`config.mk`:
```
export PLATFORM = ihp-sg13g2
export DESIGN_NAME = gravity_sched
export DESIGN_NICKNAME = d
export VERILOG_FILES = /design/src/rtl/enum_type.sv /design/src/rtl/gravity_timer.sv /design/src/rtl/gravity_sched.sv
export SDC_FILE = /design/constraint.sdc
export NUM_CORES = 1
export LEC_CHECK = 0
export BUFFER_PORTS_ARGS = -buffer_cell sg13g2_buf_2
export CAP_MARGIN = 0
export CORE_MARGIN = 17
export CORE_UTILIZATION = 45
export CTS_CLUSTER_DIAMETER = 50
export CTS_CLUSTER_SIZE = 4
export DETAILED_ROUTE_END_ITERATION = 7
export GPL_TIMING_DRIVEN = 0
export PLACE_DENSITY_LB_ADDON = 0.1
export REMOVE_ABC_BUFFERS = 1
export SLEW_MARGIN = 20
export SYNTH_ARGS = -nofsm -noshare
export SYNTH_HDL_FRONTEND = slang
export SYNTH_SLANG_ARGS = --single-unit
```
`constraint.sdc`:
```
create_clock -name clk -period 1.8 [get_ports clk]
set_clock_uncertainty 0.1 [all_clocks]
set_input_delay 0.18 -clock clk [delete_from_list [all_inputs] [get_ports clk]]
set_output_delay 0.18 -clock clk [all_outputs]
set_load 0.1 [all_outputs]
```
`src/rtl/enum_type.sv`:
```
// Shared command/state encodings for the Tetris engine and its command scheduler.
package enum_type;

    typedef enum logic [2:0] {
        NONE   = 3'd0,
        WAIT   = 3'd1,
        LEFT   = 3'd2,
        RIGHT  = 3'd3,
        DOWN   = 3'd4,
        DROP   = 3'd5,
        ROTATE = 3'd6,
        MOVE   = 3'd7
    } state_type;

    typedef enum logic [1:0] {
        IDLE  = 2'd0,
        ISSUE = 2'd1,
        BUSY  = 2'd2
    } gs_state_t;

    // Player commands that move the piece down and so restart the gravity period.
    function automatic logic is_down_move(input state_type c);
        return (c == DOWN) || (c == DROP);
    endfunction

endpackage

```
`src/rtl/gravity_timer.sv`:
```
// Level-dependent gravity timer: counts clk cycles and raises a single pending
// tick each period; the pending flag saturates at one outstanding tick.
module gravity_timer
    import enum_type::*;
#(
    parameter int BASE_PERIOD = 100_000_000,
    parameter int STEP        = 6_000_000,
    parameter int MIN_PERIOD  = 5_000_000,
    parameter int PW          = $clog2(BASE_PERIOD + 1)
) (
    input  logic          clk,
    input  logic          reset_n,
    input  logic [3:0]    level,
    input  logic          pause,
    input  logic          clr,
    input  logic          take,
    output logic          tick_pending
);

    localparam int EW = PW + 4;
    localparam logic [EW-1:0] BASE_EXT = EW'(BASE_PERIOD);
    localparam logic [EW-1:0] MIN_EXT  = EW'(MIN_PERIOD);

    logic [EW-1:0] reduction;
    logic [EW-1:0] period_calc;
    logic [PW-1:0] period_next;
    logic [PW-1:0] period_q;
    logic [PW-1:0] cnt;
    logic          tick;

    // Wide arithmetic so a large level*STEP clamps to zero instead of wrapping.
    always_comb begin
        reduction = EW'(level) * EW'(STEP);
        if (reduction >= BASE_EXT) begin
            period_calc = '0;
        end else begin
            period_calc = BASE_EXT - reduction;
        end
        if (period_calc < MIN_EXT) begin
            period_calc = MIN_EXT;
        end
        period_next = PW'(period_calc);
        tick        = !pause && (cnt >= period_q - PW'(1));
    end

    always_ff @(posedge clk or negedge reset_n) begin
        if (!reset_n) begin
            period_q     <= PW'(BASE_PERIOD);
            cnt          <= '0;
            tick_pending <= 1'b0;
        end else begin
            period_q <= period_next;
            if (clr) begin
                cnt          <= '0;
                tick_pending <= 1'b0;
            end else if (!pause) begin
                cnt <= tick ? '0 : cnt + PW'(1);
                // A tick landing while one is already pending is simply lost.
                if (take) begin
                    tick_pending <= 1'b0;
                end else if (tick) begin
                    tick_pending <= 1'b1;
                end
            end
        end
    end

endmodule

```
`src/rtl/gravity_sched.sv`:
```
// Arbitrates gravity DOWN ticks against player commands and hands exactly one
// command at a time to the game engine, holding it until accepted.
module gravity_sched
    import enum_type::*;
#(
    parameter int BASE_PERIOD = 100_000_000,
    parameter int STEP        = 6_000_000,
    parameter int MIN_PERIOD  = 5_000_000,
    parameter int PW          = $clog2(BASE_PERIOD + 1)
) (
    input  logic       clk,
    input  logic       reset_n,
    input  state_type  usr_cmd,
    output logic       usr_pop,
    input  state_type  state,
    output state_type  cmd,
    input  logic [3:0] level,
    input  logic       pause,
    output logic       grav_pending
);

    gs_state_t fsm;
    logic      can_issue;
    logic      take;
    logic      issue_usr;
    logic      clr;

    // Gravity wins over the player; the timer sees take/clr in the issue cycle.
    always_comb begin
        can_issue = (fsm == IDLE) && !pause && (state == WAIT);
        take      = can_issue && grav_pending;
        issue_usr = can_issue && !grav_pending && (usr_cmd != NONE);
        clr       = issue_usr && is_down_move(usr_cmd);
    end

    gravity_timer #(
        .BASE_PERIOD (BASE_PERIOD),
        .STEP        (STEP),
        .MIN_PERIOD  (MIN_PERIOD),
        .PW          (PW)
    ) u_timer (
        .clk          (clk),
        .reset_n      (reset_n),
        .level        (level),
        .pause        (pause),
        .clr          (clr),
        .take         (take),
        .tick_pending (grav_pending)
    );

    always_ff @(posedge clk or negedge reset_n) begin
        if (!reset_n) begin
            fsm     <= IDLE;
            cmd     <= NONE;
            usr_pop <= 1'b0;
        end else begin
            usr_pop <= 1'b0;
            case (fsm)
                IDLE: begin
                    if (take) begin
                        cmd <= DOWN;
                        fsm <= ISSUE;
                    end else if (issue_usr) begin
                        cmd     <= usr_cmd;
                        usr_pop <= 1'b1;
                        fsm     <= ISSUE;
                    end
                end
                ISSUE: begin
                    if (state != WAIT) begin
                        cmd <= NONE;
                        fsm <= BUSY;
                    end
                end
                BUSY: begin
                    if (state == WAIT) begin
                        fsm <= IDLE;
                    end
                end
                default: begin
                    cmd <= NONE;
                    fsm <= IDLE;
                end
            endcase
        end
    end

endmodule

```
`ihp-sg13g2_excerpts/config.mk`:
```
# Some lines of ihp-sg13g2/config.mk
# The design's config.mk overrides what is set with ?=.
export DONT_USE_CELLS += \
sg13g2_lgcp_1 \
sg13g2_sighold \
sg13g2_slgcp_1 \
sg13g2_dfrbp_2
export MIN_ROUTING_LAYER    ?= Metal2
export MAX_ROUTING_LAYER    ?= Metal5
```
`ihp-sg13g2_excerpts/tech.lef`:
```
# Some lines of ihp-sg13g2/lef/sg13g2_tech.lef
LAYER Metal1
  TYPE ROUTING ;
  DIRECTION HORIZONTAL ;
  PITCH 0.42 ;
  WIDTH 0.16 ;
END Metal1
LAYER Metal2
  TYPE ROUTING ;
  DIRECTION VERTICAL ;
  PITCH 0.48 ;
  WIDTH 0.20 ;
END Metal2
LAYER Metal3
  TYPE ROUTING ;
  DIRECTION HORIZONTAL ;
  PITCH 0.42 ;
  WIDTH 0.20 ;
END Metal3
LAYER Metal4
  TYPE ROUTING ;
  DIRECTION VERTICAL ;
  PITCH 0.48 ;
  WIDTH 0.20 ;
END Metal4
LAYER Metal5
  TYPE ROUTING ;
  DIRECTION HORIZONTAL ;
  PITCH 0.42 ;
  WIDTH 0.20 ;
END Metal5
# Some lines of ihp-sg13g2/lef/sg13g2_stdcell.lef
SITE CoreSite
  CLASS CORE ;
  SIZE 0.48 BY 3.78 ;
END CoreSite
```
`ihp-sg13g2_excerpts/setRC.tcl`:
```
# Some lines of ihp-sg13g2/setRC.tcl
# Resistance in kohm and capacitance in pF, per um of wire. Final timing uses extracted values instead.
set_layer_rc -layer Metal2 -resistance 2.53519E-03 -capacitance 1.69121E-04
set_layer_rc -layer Metal3 -resistance 1.54329E-03 -capacitance 1.82832E-04
set_layer_rc -layer Metal4 -resistance 6.31424E-04 -capacitance 1.66454E-04
set_layer_rc -layer Metal5 -resistance 6.84051E-04 -capacitance 8.57431E-05
set_wire_rc -signal -resistance 2.07259E-03 -capacitance 1.73072E-04
set_wire_rc -clock -resistance 2.48603E-03 -capacitance 1.44812E-04
```
`ihp-sg13g2_excerpts/cells.lib`:
```
/* An excerpt, not the whole library; the values are those that the flow read. Cells: for some kinds
   of gate, the type with the most instances after synthesis. It also covers part of the worst setup
   path after synthesis. Some of that path's arcs have their delay table, in full. Further tables
   are examples, with their first few index points only. Everything else is left out. */
/* ihp-sg13g2/lib/sg13g2_stdcell_typ_1p20V_25C.lib */
library (sg13g2_stdcell_typ_1p20V_25C) {
  delay_model : table_lookup;
  capacitive_load_unit (1,pf);
  leakage_power_unit : "1pW";
  time_unit : "1ns";
  voltage_unit : "1V";
  input_threshold_pct_fall : 50;
  input_threshold_pct_rise : 50;
  nom_temperature : 25;
  nom_voltage : 1.2;
  output_threshold_pct_fall : 50;
  output_threshold_pct_rise : 50;
  slew_lower_threshold_pct_fall : 20;
  slew_lower_threshold_pct_rise : 20;
  slew_upper_threshold_pct_fall : 80;
  slew_upper_threshold_pct_rise : 80;
  operating_conditions (sg13g2_stdcell_typ_1p20V_25C) {
    process : 1;
    temperature : 25;
    voltage : 1.2;
  }
  power_lut_template (POWER_7x7ds1) {
    variable_1 : input_transition_time;
    variable_2 : total_output_net_capacitance;
  }
  lu_table_template (TIMING_DELAY_7x7ds1) {
    variable_1 : input_net_transition;
    variable_2 : total_output_net_capacitance;
  }
  power_lut_template (passive_POWER_7x1ds1) {
    variable_1 : input_transition_time;
  }
  cell (sg13g2_dfrbpq_1) {
    area : 48.9888;
    cell_leakage_power : 510.516;
    pin (Q) {
      direction : "output";
      function : "IQ";
    }
    pin (CLK) {
      direction : "input";
      capacitance : 0.00276968;
      internal_power () {
        rise_power (passive_POWER_7x1ds1) {
          index_1 ("0.0186, 0.0966");
          values ( \
            "0.0110468, 0.0106605" \
          );
        }
      }
    }
    pin (D) {
      direction : "input";
      capacitance : 0.00141962;
    }
    pin (RESET_B) {
      direction : "input";
      capacitance : 0.00508666;
    }
    ff (IQ,IQN) {
      clear : "RESET_B'";
      clocked_on : "CLK";
      next_state : "D";
    }
  }
  cell (sg13g2_inv_1) {
    area : 5.4432;
    cell_leakage_power : 63.0032;
    pin (Y) {
      direction : "output";
      function : "!(A)";
    }
    pin (A) {
      direction : "input";
      capacitance : 0.00286745;
    }
  }
  cell (sg13g2_nand4_1) {
    area : 10.8864;
    pin (Y) {
      direction : "output";
      function : "!(A*B*C*D)";
      timing () {
        related_pin : "D";
        timing_sense : negative_unate;
        timing_type : combinational;
        cell_fall (TIMING_DELAY_7x7ds1) {
          index_1 ("0.0186, 0.0966, 0.174, 0.3294, 0.6408, 1.263, 2.5074");
          index_2 ("0.001, 0.0234, 0.039, 0.0648, 0.108, 0.18, 0.3");
          values ( \
            "0.0829563, 0.26089, 0.383439, 0.585524, 0.924268, 1.4886, 2.429", \
            "0.108794, 0.289985, 0.412895, 0.615797, 0.954387, 1.51909, 2.45905", \
            "0.1265, 0.313436, 0.436884, 0.639755, 0.978807, 1.54337, 2.48389", \
            "0.15249, 0.354015, 0.480567, 0.684932, 1.02435, 1.58912, 2.53059", \
            "0.187634, 0.422377, 0.557601, 0.77073, 1.11463, 1.68012, 2.62139", \
            "0.228723, 0.531543, 0.685669, 0.918641, 1.28188, 1.86062, 2.80524", \
            "0.284925, 0.693449, 0.885356, 1.15815, 1.56272, 2.18255, 3.1595" \
          );
        }
      }
    }
    pin (A) {
      direction : "input";
      capacitance : 0.00287103;
    }
    pin (B) {
      direction : "input";
      capacitance : 0.00301034;
    }
    pin (C) {
      direction : "input";
      capacitance : 0.00302907;
    }
    pin (D) {
      direction : "input";
      capacitance : 0.00299934;
    }
  }
  cell (sg13g2_nor2_1) {
    area : 7.2576;
    cell_leakage_power : 82.9235;
    pin (Y) {
      direction : "output";
      function : "!(A+B)";
    }
    pin (A) {
      direction : "input";
      capacitance : 0.00304068;
    }
    pin (B) {
      direction : "input";
      capacitance : 0.00291906;
    }
  }
  cell (sg13g2_nor2b_1) {
    area : 9.072;
    pin (Y) {
      direction : "output";
      function : "!(A+!B_N)";
      timing () {
        related_pin : "B_N";
        timing_sense : positive_unate;
        timing_type : combinational;
        cell_rise (TIMING_DELAY_7x7ds1) {
          index_1 ("0.0186, 0.0966, 0.174, 0.3294, 0.6408, 1.263, 2.5074");
          index_2 ("0.001, 0.0234, 0.039, 0.0648, 0.108, 0.18, 0.3");
          values ( \
            "0.0718906, 0.203199, 0.292994, 0.441362, 0.689935, 1.10338, 1.79305", \
            "0.105429, 0.236985, 0.327056, 0.475574, 0.724119, 1.13847, 1.82787", \
            "0.126989, 0.258726, 0.348764, 0.49739, 0.746092, 1.15988, 1.85035", \
            "0.15766, 0.290193, 0.380441, 0.529099, 0.777586, 1.19165, 1.88131", \
            "0.199678, 0.335331, 0.425212, 0.574097, 0.822785, 1.23694, 1.92687", \
            "0.257633, 0.399417, 0.489182, 0.638048, 0.887326, 1.3009, 1.99071", \
            "0.33249, 0.488753, 0.578974, 0.728364, 0.977157, 1.39116, 2.08124" \
          );
        }
      }
    }
    pin (A) {
      direction : "input";
      capacitance : 0.00292348;
    }
    pin (B_N) {
      direction : "input";
      capacitance : 0.00226593;
    }
  }
  cell (sg13g2_o21ai_1) {
    area : 9.072;
    cell_leakage_power : 126.64;
    pin (Y) {
      direction : "output";
      function : "!((A1+A2)*B1)";
      internal_power () {
        related_pin : "B1";
        rise_power (POWER_7x7ds1) {
          index_1 ("0.0186, 0.0966, 0.174");
          index_2 ("0.001, 0.0234, 0.039");
          values ( \
            "0.00172614, 0.00224959, 0.00224182", \
            "0.00156982, 0.00200902, 0.00204874", \
            "0.00172095, 0.00186158, 0.00200056" \
          );
        }
      }
    }
    pin (A1) {
      direction : "input";
      capacitance : 0.00337155;
    }
    pin (A2) {
      direction : "input";
      capacitance : 0.0033406;
    }
    pin (B1) {
      direction : "input";
      capacitance : 0.00320963;
    }
  }
  cell (sg13g2_or4_1) {
    area : 14.5152;
    pin (X) {
      direction : "output";
      function : "(A+B+C+D)";
      timing () {
        related_pin : "A";
        timing_sense : positive_unate;
        timing_type : combinational;
        cell_fall (TIMING_DELAY_7x7ds1) {
          index_1 ("0.0186, 0.0966, 0.174, 0.3294, 0.6408, 1.263, 2.5074");
          index_2 ("0.001, 0.0234, 0.039, 0.0648, 0.108, 0.18, 0.3");
          values ( \
            "0.186325, 0.273292, 0.314355, 0.376627, 0.47518, 0.635858, 0.90263", \
            "0.21251, 0.299456, 0.341238, 0.403, 0.501472, 0.662333, 0.928837", \
            "0.231399, 0.318971, 0.360401, 0.422785, 0.520952, 0.681753, 0.948369", \
            "0.259576, 0.349301, 0.391453, 0.454151, 0.552887, 0.713769, 0.980452", \
            "0.297874, 0.392412, 0.436033, 0.500334, 0.599201, 0.760749, 1.0277", \
            "0.342544, 0.448359, 0.494647, 0.560988, 0.661532, 0.823234, 1.09098", \
            "0.390952, 0.517973, 0.570618, 0.642783, 0.748923, 0.912335, 1.18113" \
          );
        }
      }
    }
    pin (A) {
      direction : "input";
      capacitance : 0.00258785;
    }
    pin (B) {
      direction : "input";
      capacitance : 0.00249715;
    }
    pin (C) {
      direction : "input";
      capacitance : 0.00246439;
    }
    pin (D) {
      direction : "input";
      capacitance : 0.00238229;
    }
  }
}
```
# --- Word-level counts from Yosys, hierarchy flattened ---
# Cells that the tools add are included.
classes:
  reduce_logical: 16
  bitwise_logic: 1
  eq_ne: 10
  n_mux: 21
  addsub: 3
  mul: 1
  n_lt_le_gt_ge: 3
op_table:
  columns: ["cell", "n"]
  rows:
  - ["$mux W27", 4]
  - ["$lt A31 B23 Y1 const B", 1]
  - ["$mux W31", 1]
  - ["$sub A27 B27 Y28 const A", 1]
  - ["$add A27 B1 Y27 const B", 1]
  - ["$ge A27 B27 Y1", 1]
  - ["$ge A27 B27 Y1 const B", 1]
  - ["$sub A27 B1 Y27 const B", 1]
  - ["$mul A4 B16 Y20 const B", 1]
  - ["$mux W3", 3]
  - ["$pmux W3 S3", 1]
  - ["$mux W2", 4]
  - ["$logic_and A1 B1 Y1", 7]
  - ["$mux W1", 7]
  - ["$eq A3 B3 Y1 const B", 2]
  - ["$pmux W2 S3", 1]
  - ["$reduce_and A3 Y1", 2]
  - ["$reduce_bool A3 Y1", 2]
  - ["$ne A2 B2 Y1 const B", 2]
  - ["$eq A3 B1 Y1 const B", 1]
  - ["$ne A3 B1 Y1 const B", 1]
  - ["$ne A3 B3 Y1 const B", 1]
  - ["$eq A2 B1 Y1 const B", 1]
  - ["$eq A2 B2 Y1 const B", 1]
  - ["other kinds (6)", 7]
totals:
  reg_bits: 61
  input_bits: 13
  elab_cells: 61
  out_inout_bits: 5

# --- Logic depth before layout (Yosys ltp) ---
depth:
  depth_word: 8
  depth_mapped: 14

# --- Modules after synthesis ---
# A second synthesis with hierarchy kept.
unflattened:
  hier_cells: 476
  hier_area_um2: 6867.1
modules_own_cells:
  columns: ["module", "area_per_inst_um2", "cells_per_inst", "instances"]
  rows:
  - ["gravity_timer", 6243.0, 434, 1]
  - ["gravity_sched", 624.1, 42, 1]

# --- Least setup slack after synthesis ---
# Ideal clock, no wire load.
synth_path:
  path_type: "reg-to-reg"
  start: "reg u_timer.period_q[8]"
  end: "reg u_timer.cnt[7]"
  synth_period_minus_slack_ps: 2032
  required_ps: 1573
  stages_incl_launch_ff: 14
  setup_slack_ps: -232
  setup_ps: 127
  arrival_time_ps: 1804
  cell_sequence: "dfrbpq_1 -> nor2b_1 -> buf_2 -> and4_1 -> buf_2 -> and4_1 -> nor4_1 -> or4_1 -> or3_1 -> a221oi_1 -> buf_4 -> buf_16 -> nand4_1 -> o21ai_1"
synth_between:
  elab_chain_cells: 6
synth_lines:
  columns: ["element", "line_no", "text"]
  rows:
  - ["start: declaration", "gravity_timer.sv:27", "logic [PW-1:0] period_q;"]
  - ["start signal: assignment", "gravity_timer.sv:48", "period_q <= PW'(BASE_PERIOD);"]
  - ["start signal: assignment", "gravity_timer.sv:52", "period_q <= period_next;"]
  - ["$sub A27 B1 Y27", "gravity_timer.sv:43", "tick = !pause && (cnt >= period_q - PW'(1));"]
  - ["$ge A27 B27 Y1", "gravity_timer.sv:43", null]
  - ["$logic_and A1 B1 Y1", "gravity_timer.sv:43", null]
  - ["$mux W27", "gravity_timer.sv:57", "cnt <= tick ? '0 : cnt + PW'(1);"]
  - ["$mux W27", "gravity_timer.sv:56", "end else if (!pause) begin"]
  - ["$mux W27", "gravity_timer.sv:53", "if (clr) begin"]
  - ["end signal: assignment", "gravity_timer.sv:57", null]
  - ["end: declaration", "gravity_timer.sv:28", "logic [PW-1:0] cnt;"]
# No other way between the ends. The select of a mux whose other input is x is not followed.
# A chain may end at the register's enable or synchronous reset.

# --- Final worst setup path ---
layout_path:
  start: "reg u_timer.period_q[7]"
  end: "reg u_timer.cnt[20]"
# The elaborated chain is that of the path after synthesis.

# --- The excerpt's cells in the synthesized netlist ---
synth_cells_by_type:
  columns: ["lib_cell", "n", "area_um2"]
  rows:
  - ["o21ai_1", 69, 626.0]
  - ["dfrbpq_1", 54, 2645.4]
  - ["nor2_1", 50, 362.9]
  - ["inv_1", 39, 212.3]
  - ["nand4_1", 13, 141.5]
  - ["nor2b_1", 10, 90.7]
  - ["or4_1", 2, 29.0]
  - ["other types (27)", 284, 3009.4]
  - ["all cells", 521, 7117.2]

# --- Cell delays on the worst setup path before layout ---
# Ideal clock, no wire load.
synth_path_start:
  path_type: "reg-to-reg"
  launch_clk_at_ns: 0.0000
synth_arcs:
  columns: ["lib_cell", "pins", "edge_in_out", "in_slew_ns", "fanout", "load_pF", "cell_delay_ns", "t_out_ns"]
  rows:
  - ["dfrbpq_1", "CLK->Q", "rise->rise", 0.0000, 6, 0.0162, 0.1915, 0.1915]
  - ["nor2b_1", "B_N->Y", "rise->rise", 0.0754, 1, 0.0027, 0.1061, 0.2976]
  - ["buf_2", "A->X", "rise->rise", 0.0490, 10, 0.0294, 0.1144, 0.4120]
  - ["and4_1", "C->X", "rise->rise", 0.0708, 1, 0.0027, 0.1608, 0.5728]
  - ["buf_2", "A->X", "rise->rise", 0.0391, 6, 0.0181, 0.0922, 0.6650]
  - ["and4_1", "D->X", "rise->rise", 0.0488, 3, 0.0104, 0.1854, 0.8503]
  - ["nor4_1", "A->Y", "rise->fall", 0.0683, 2, 0.0050, 0.0629, 0.9132]
  - ["or4_1", "A->X", "fall->fall", 0.0502, 1, 0.0025, 0.2027, 1.1160]
  - ["or3_1", "B->X", "fall->fall", 0.0405, 2, 0.0060, 0.1528, 1.2687]
  - ["a221oi_1", "B2->Y", "fall->rise", 0.0434, 1, 0.0039, 0.1421, 1.4108]
  - ["buf_4", "A->X", "rise->rise", 0.1187, 5, 0.0438, 0.1568, 1.5676]
  - ["buf_16", "A->X", "rise->rise", 0.0628, 10, 0.0312, 0.0833, 1.6509]
  - ["nand4_1", "D->Y", "rise->fall", 0.0238, 1, 0.0031, 0.1015, 1.7524]
  - ["o21ai_1", "B1->Y", "fall->rise", 0.0965, 1, 0.0014, 0.0518, 1.8042]
synth_path_end:
  arrival_time_ns: 1.8042
  required_ns: 1.5727
  setup_slack_ns: -0.2315

==> results_dict.tcl <==
set metrics [dict create \
    post-place-cells 535 \
    ys_dominant_reg_cell "dfrbpq_1" \
    netlist_area_um2 7120 \
    wirelength_um 13900 \
    routedWlPerCell_um 23.4 \
    slew_viol_final 0 \
    max_slew.worst_pin.slew_ps 261 \
    ant_nets 0 \
    status "finished, violations left" \
    drv_cap 0 \
    wl_metal3_um 6040 \
    clk_pin_slew_worst_paths_ps 50 \
    cp_max_fo 8 \
    post_dp_cell_area_um2 7090 \
    use_metal4_pct 0.159 \
    clk_latency_ps 240 \
    fp.dieW_um 160 \
    cts_max_path_buffers 2 \
    final.setup.worst_slack_ps -374 \
    ys_seq_elements 54 \
    htree_levels 3 \
    grt_use_metal2_pct 18.2 \
    synth_cells 521 \
    taps 0 \
    final_cell_mix "o21ai_1 (69), buf_1 (69), nor2_1 (47)" \
    place_hpwl_um 10200 \
    drt-metal2-wl_um 7210 \
    yosys_warnings 1 \
    drtIter0Drc 275 \
    finalSetupViolations 28 \
    grt_pass1_vias 3695 \
    final_cells 593 \
    ys_seq_area_share_pct 37.2 \
    ios 18 \
    cts_sinks 54 \
    avgSynthCellArea_um2 13.7 \
    ctsRootBufferMaster "buf_4" \
    dieArea_um2 25500 \
    cts_buffers 9 \
    worstPathArrival_ps 2190 \
    dp_slack_ps -1050 \
    grt_overflow 0 \
    ir_worst_vdd_mv 13.0 \
    die_h_um 160 \
    grt_use_metal3_pct 11.5 \
    critPathLaunchType "flop" \
    route.metal4.wl_um 601 \
    drv_fanout 0 \
    row_count 32 \
    grt_max_degree 9 \
    vias 3900 \
    worstHoldPathType "primary input to flop" \
    antenna_found_initial 0 \
    viasPerCell 6.58 \
    fin_nets 606 \
    cts_tree "built" \
    period_minus_slack_ps 2170 \
    path_class "flop to flop" \
    finalHoldViolCount 0 \
    finalCritPeriodShare_pct 121 \
    setup.worst_path.end_class "flop" \
    synthToLayoutAreaGrowth_pct 10.7 \
    place_congestion 0.479 \
    antennaDiodeCount 0 \
    remaining_drc_errors 0 \
    crit_required_ps 1820 \
    slew_headroom_pct 89.6 \
    cts_hold_buf 0 \
    design_area_um2 7880 \
    synth.distinct_cells 34 \
    power.density_nw_per_um2 568 \
    violations "setup timing" \
    layout-drive-gt1-share_pct 13.8 \
    start_util_pct 47.0 \
    n_fill_cell 908 \
    holdWs_ps 23.8 \
    grt_usage_pct 7.26 \
    timing.fmax_ghz 0.460 \
    io_buffers 17 \
    rsz0062_at_grt "yes" \
    top_usage_layer "Metal2" \
    grt_pass1_wl_um 22200 \
    power_leakage_uw 0.486 \
    core_area_um2 15200 \
    dr.pass1.iters 4 \
]
[cell usage after synthesis, types with 5 or more instances]
| cell | number | area, µm² |
|---|---|---|
| a21o_1 | 8 | 102 |
| a21oi_1 | 31 | 281 |
| a221oi_1 | 12 | 174 |
| a22oi_1 | 17 | 184 |
| and2_1 | 9 | 81.6 |
| and4_1 | 14 | 203 |
| buf_1 | 28 | 203 |
| buf_2 | 5 | 45.4 |
| buf_4 | 6 | 87.1 |
| dfrbpq_1 | 54 | 2650 |
| inv_1 | 39 | 212 |
| nand2_1 | 32 | 232 |
| nand2b_1 | 15 | 136 |
| nand3_1 | 20 | 181 |
| nand4_1 | 13 | 142 |
| nor2_1 | 50 | 363 |
| nor2b_1 | 10 | 90.7 |
| nor3_1 | 20 | 181 |
| nor4_1 | 12 | 131 |
| o21ai_1 | 69 | 626 |
| or2_1 | 10 | 90.7 |
| or3_1 | 6 | 76.2 |
| xnor2_1 | 11 | 160 |
[sequential cells by signal (all words and copies together), names as in the netlist]
| signal | count |
|---|---|
| u_timer.period_q | 20 |
| fsm | 2 |
| u_timer.cnt | 27 |
| u_timer.tick_pending | 1 |
| cmd | 3 |
| usr_pop | 1 |
[layout make-up]
cell class | instances | area, µm² | area share [%]
timing repair buffer | 105 | 982 | 12.5
sequential | 54 | 2670 | 33.8
multi-input combinational | 384 | 3880 | 49.2
inverter | 39 | 212 | 2.69
clock inverter | 2 | 10.9 | 0.138
clock buffer | 9 | 131 | 1.66
[final timing paths]
path	start	endpoint	slack, ps	depth (start not counted)
setup / recovery	u_timer.period_q[7]	u_timer.cnt[20]	-370	17
hold / removal	usr_cmd[0]	cmd[0]	20	3
setup reg to reg	u_timer.period_q[7]	u_timer.cnt[20]	-370	17
hold reg to reg	fsm[1]	fsm[0]	200	1
max in group asynchronous	reset_n	u_timer.period_q[18]	1110	3
min in group asynchronous	reset_n	u_timer.period_q[25]	320	3
[cell families after synthesis]
| kind of cell | count (synthesis) | share of synthesized area [%] |
|---|---|---|
| muxes | 4 | 1.02 |
| and+or+nand+nor | 228 | 29.9 |
| AOI/OAI and AO/OA | 137 | 19.2 |
| DFF | 54 | 37.2 |
| xor gates and xnor gates | 15 | 3.06 |
| buffers and inverters | 83 | 9.66 |
[worst max-delay path: stages, from the launching register on]
cell	delay (ps)
dfrbpq_2	200
nor2_2	90
buf_8	100
nand4_1	130
buf_4	130
nor4_2	110
buf_2	120
nor2_2	30
o21ai_1	90
and4_1	200
and4_1	190
a221oi_1	70
buf_2	110
buf_1	90
buf_8	80
buf_8	80
a22oi_1	90
o21ai_1	60
[per-stage QoR]
step	setup TNS [ps]	utilization [%]	power, µW
floorplan	-30580	-	3370
global placement	-58540	44.9	3700
detailed placement	-23420	46.8	3770
CTS	-7460	50.6	4400
global route	-12660	52.0	4750
finish	-8500	52.0	4480
[power by group]
group	switching (µW)	internal, µW
Sequential	294	2100
Clock	257	188
Combinational	930	708
[metal layers]
| metal | part of all wire (%) | vias to the layer above |
|---|---|---|
| Metal1 | - | 2012 |
| Metal2 | 52 | 1778 |
| Metal3 | 44 | 110 |
| Metal4 | 4.3 | 0 |
| Metal5 | 0 | - |
[timing repair]
action	CTS	global route
gates resized for setup	38	21
endpoints found under the setup margin	30	31
pin swaps	24	30
setup buffers	29	19
Note: power is estimated with default switching activity, not from simulation.
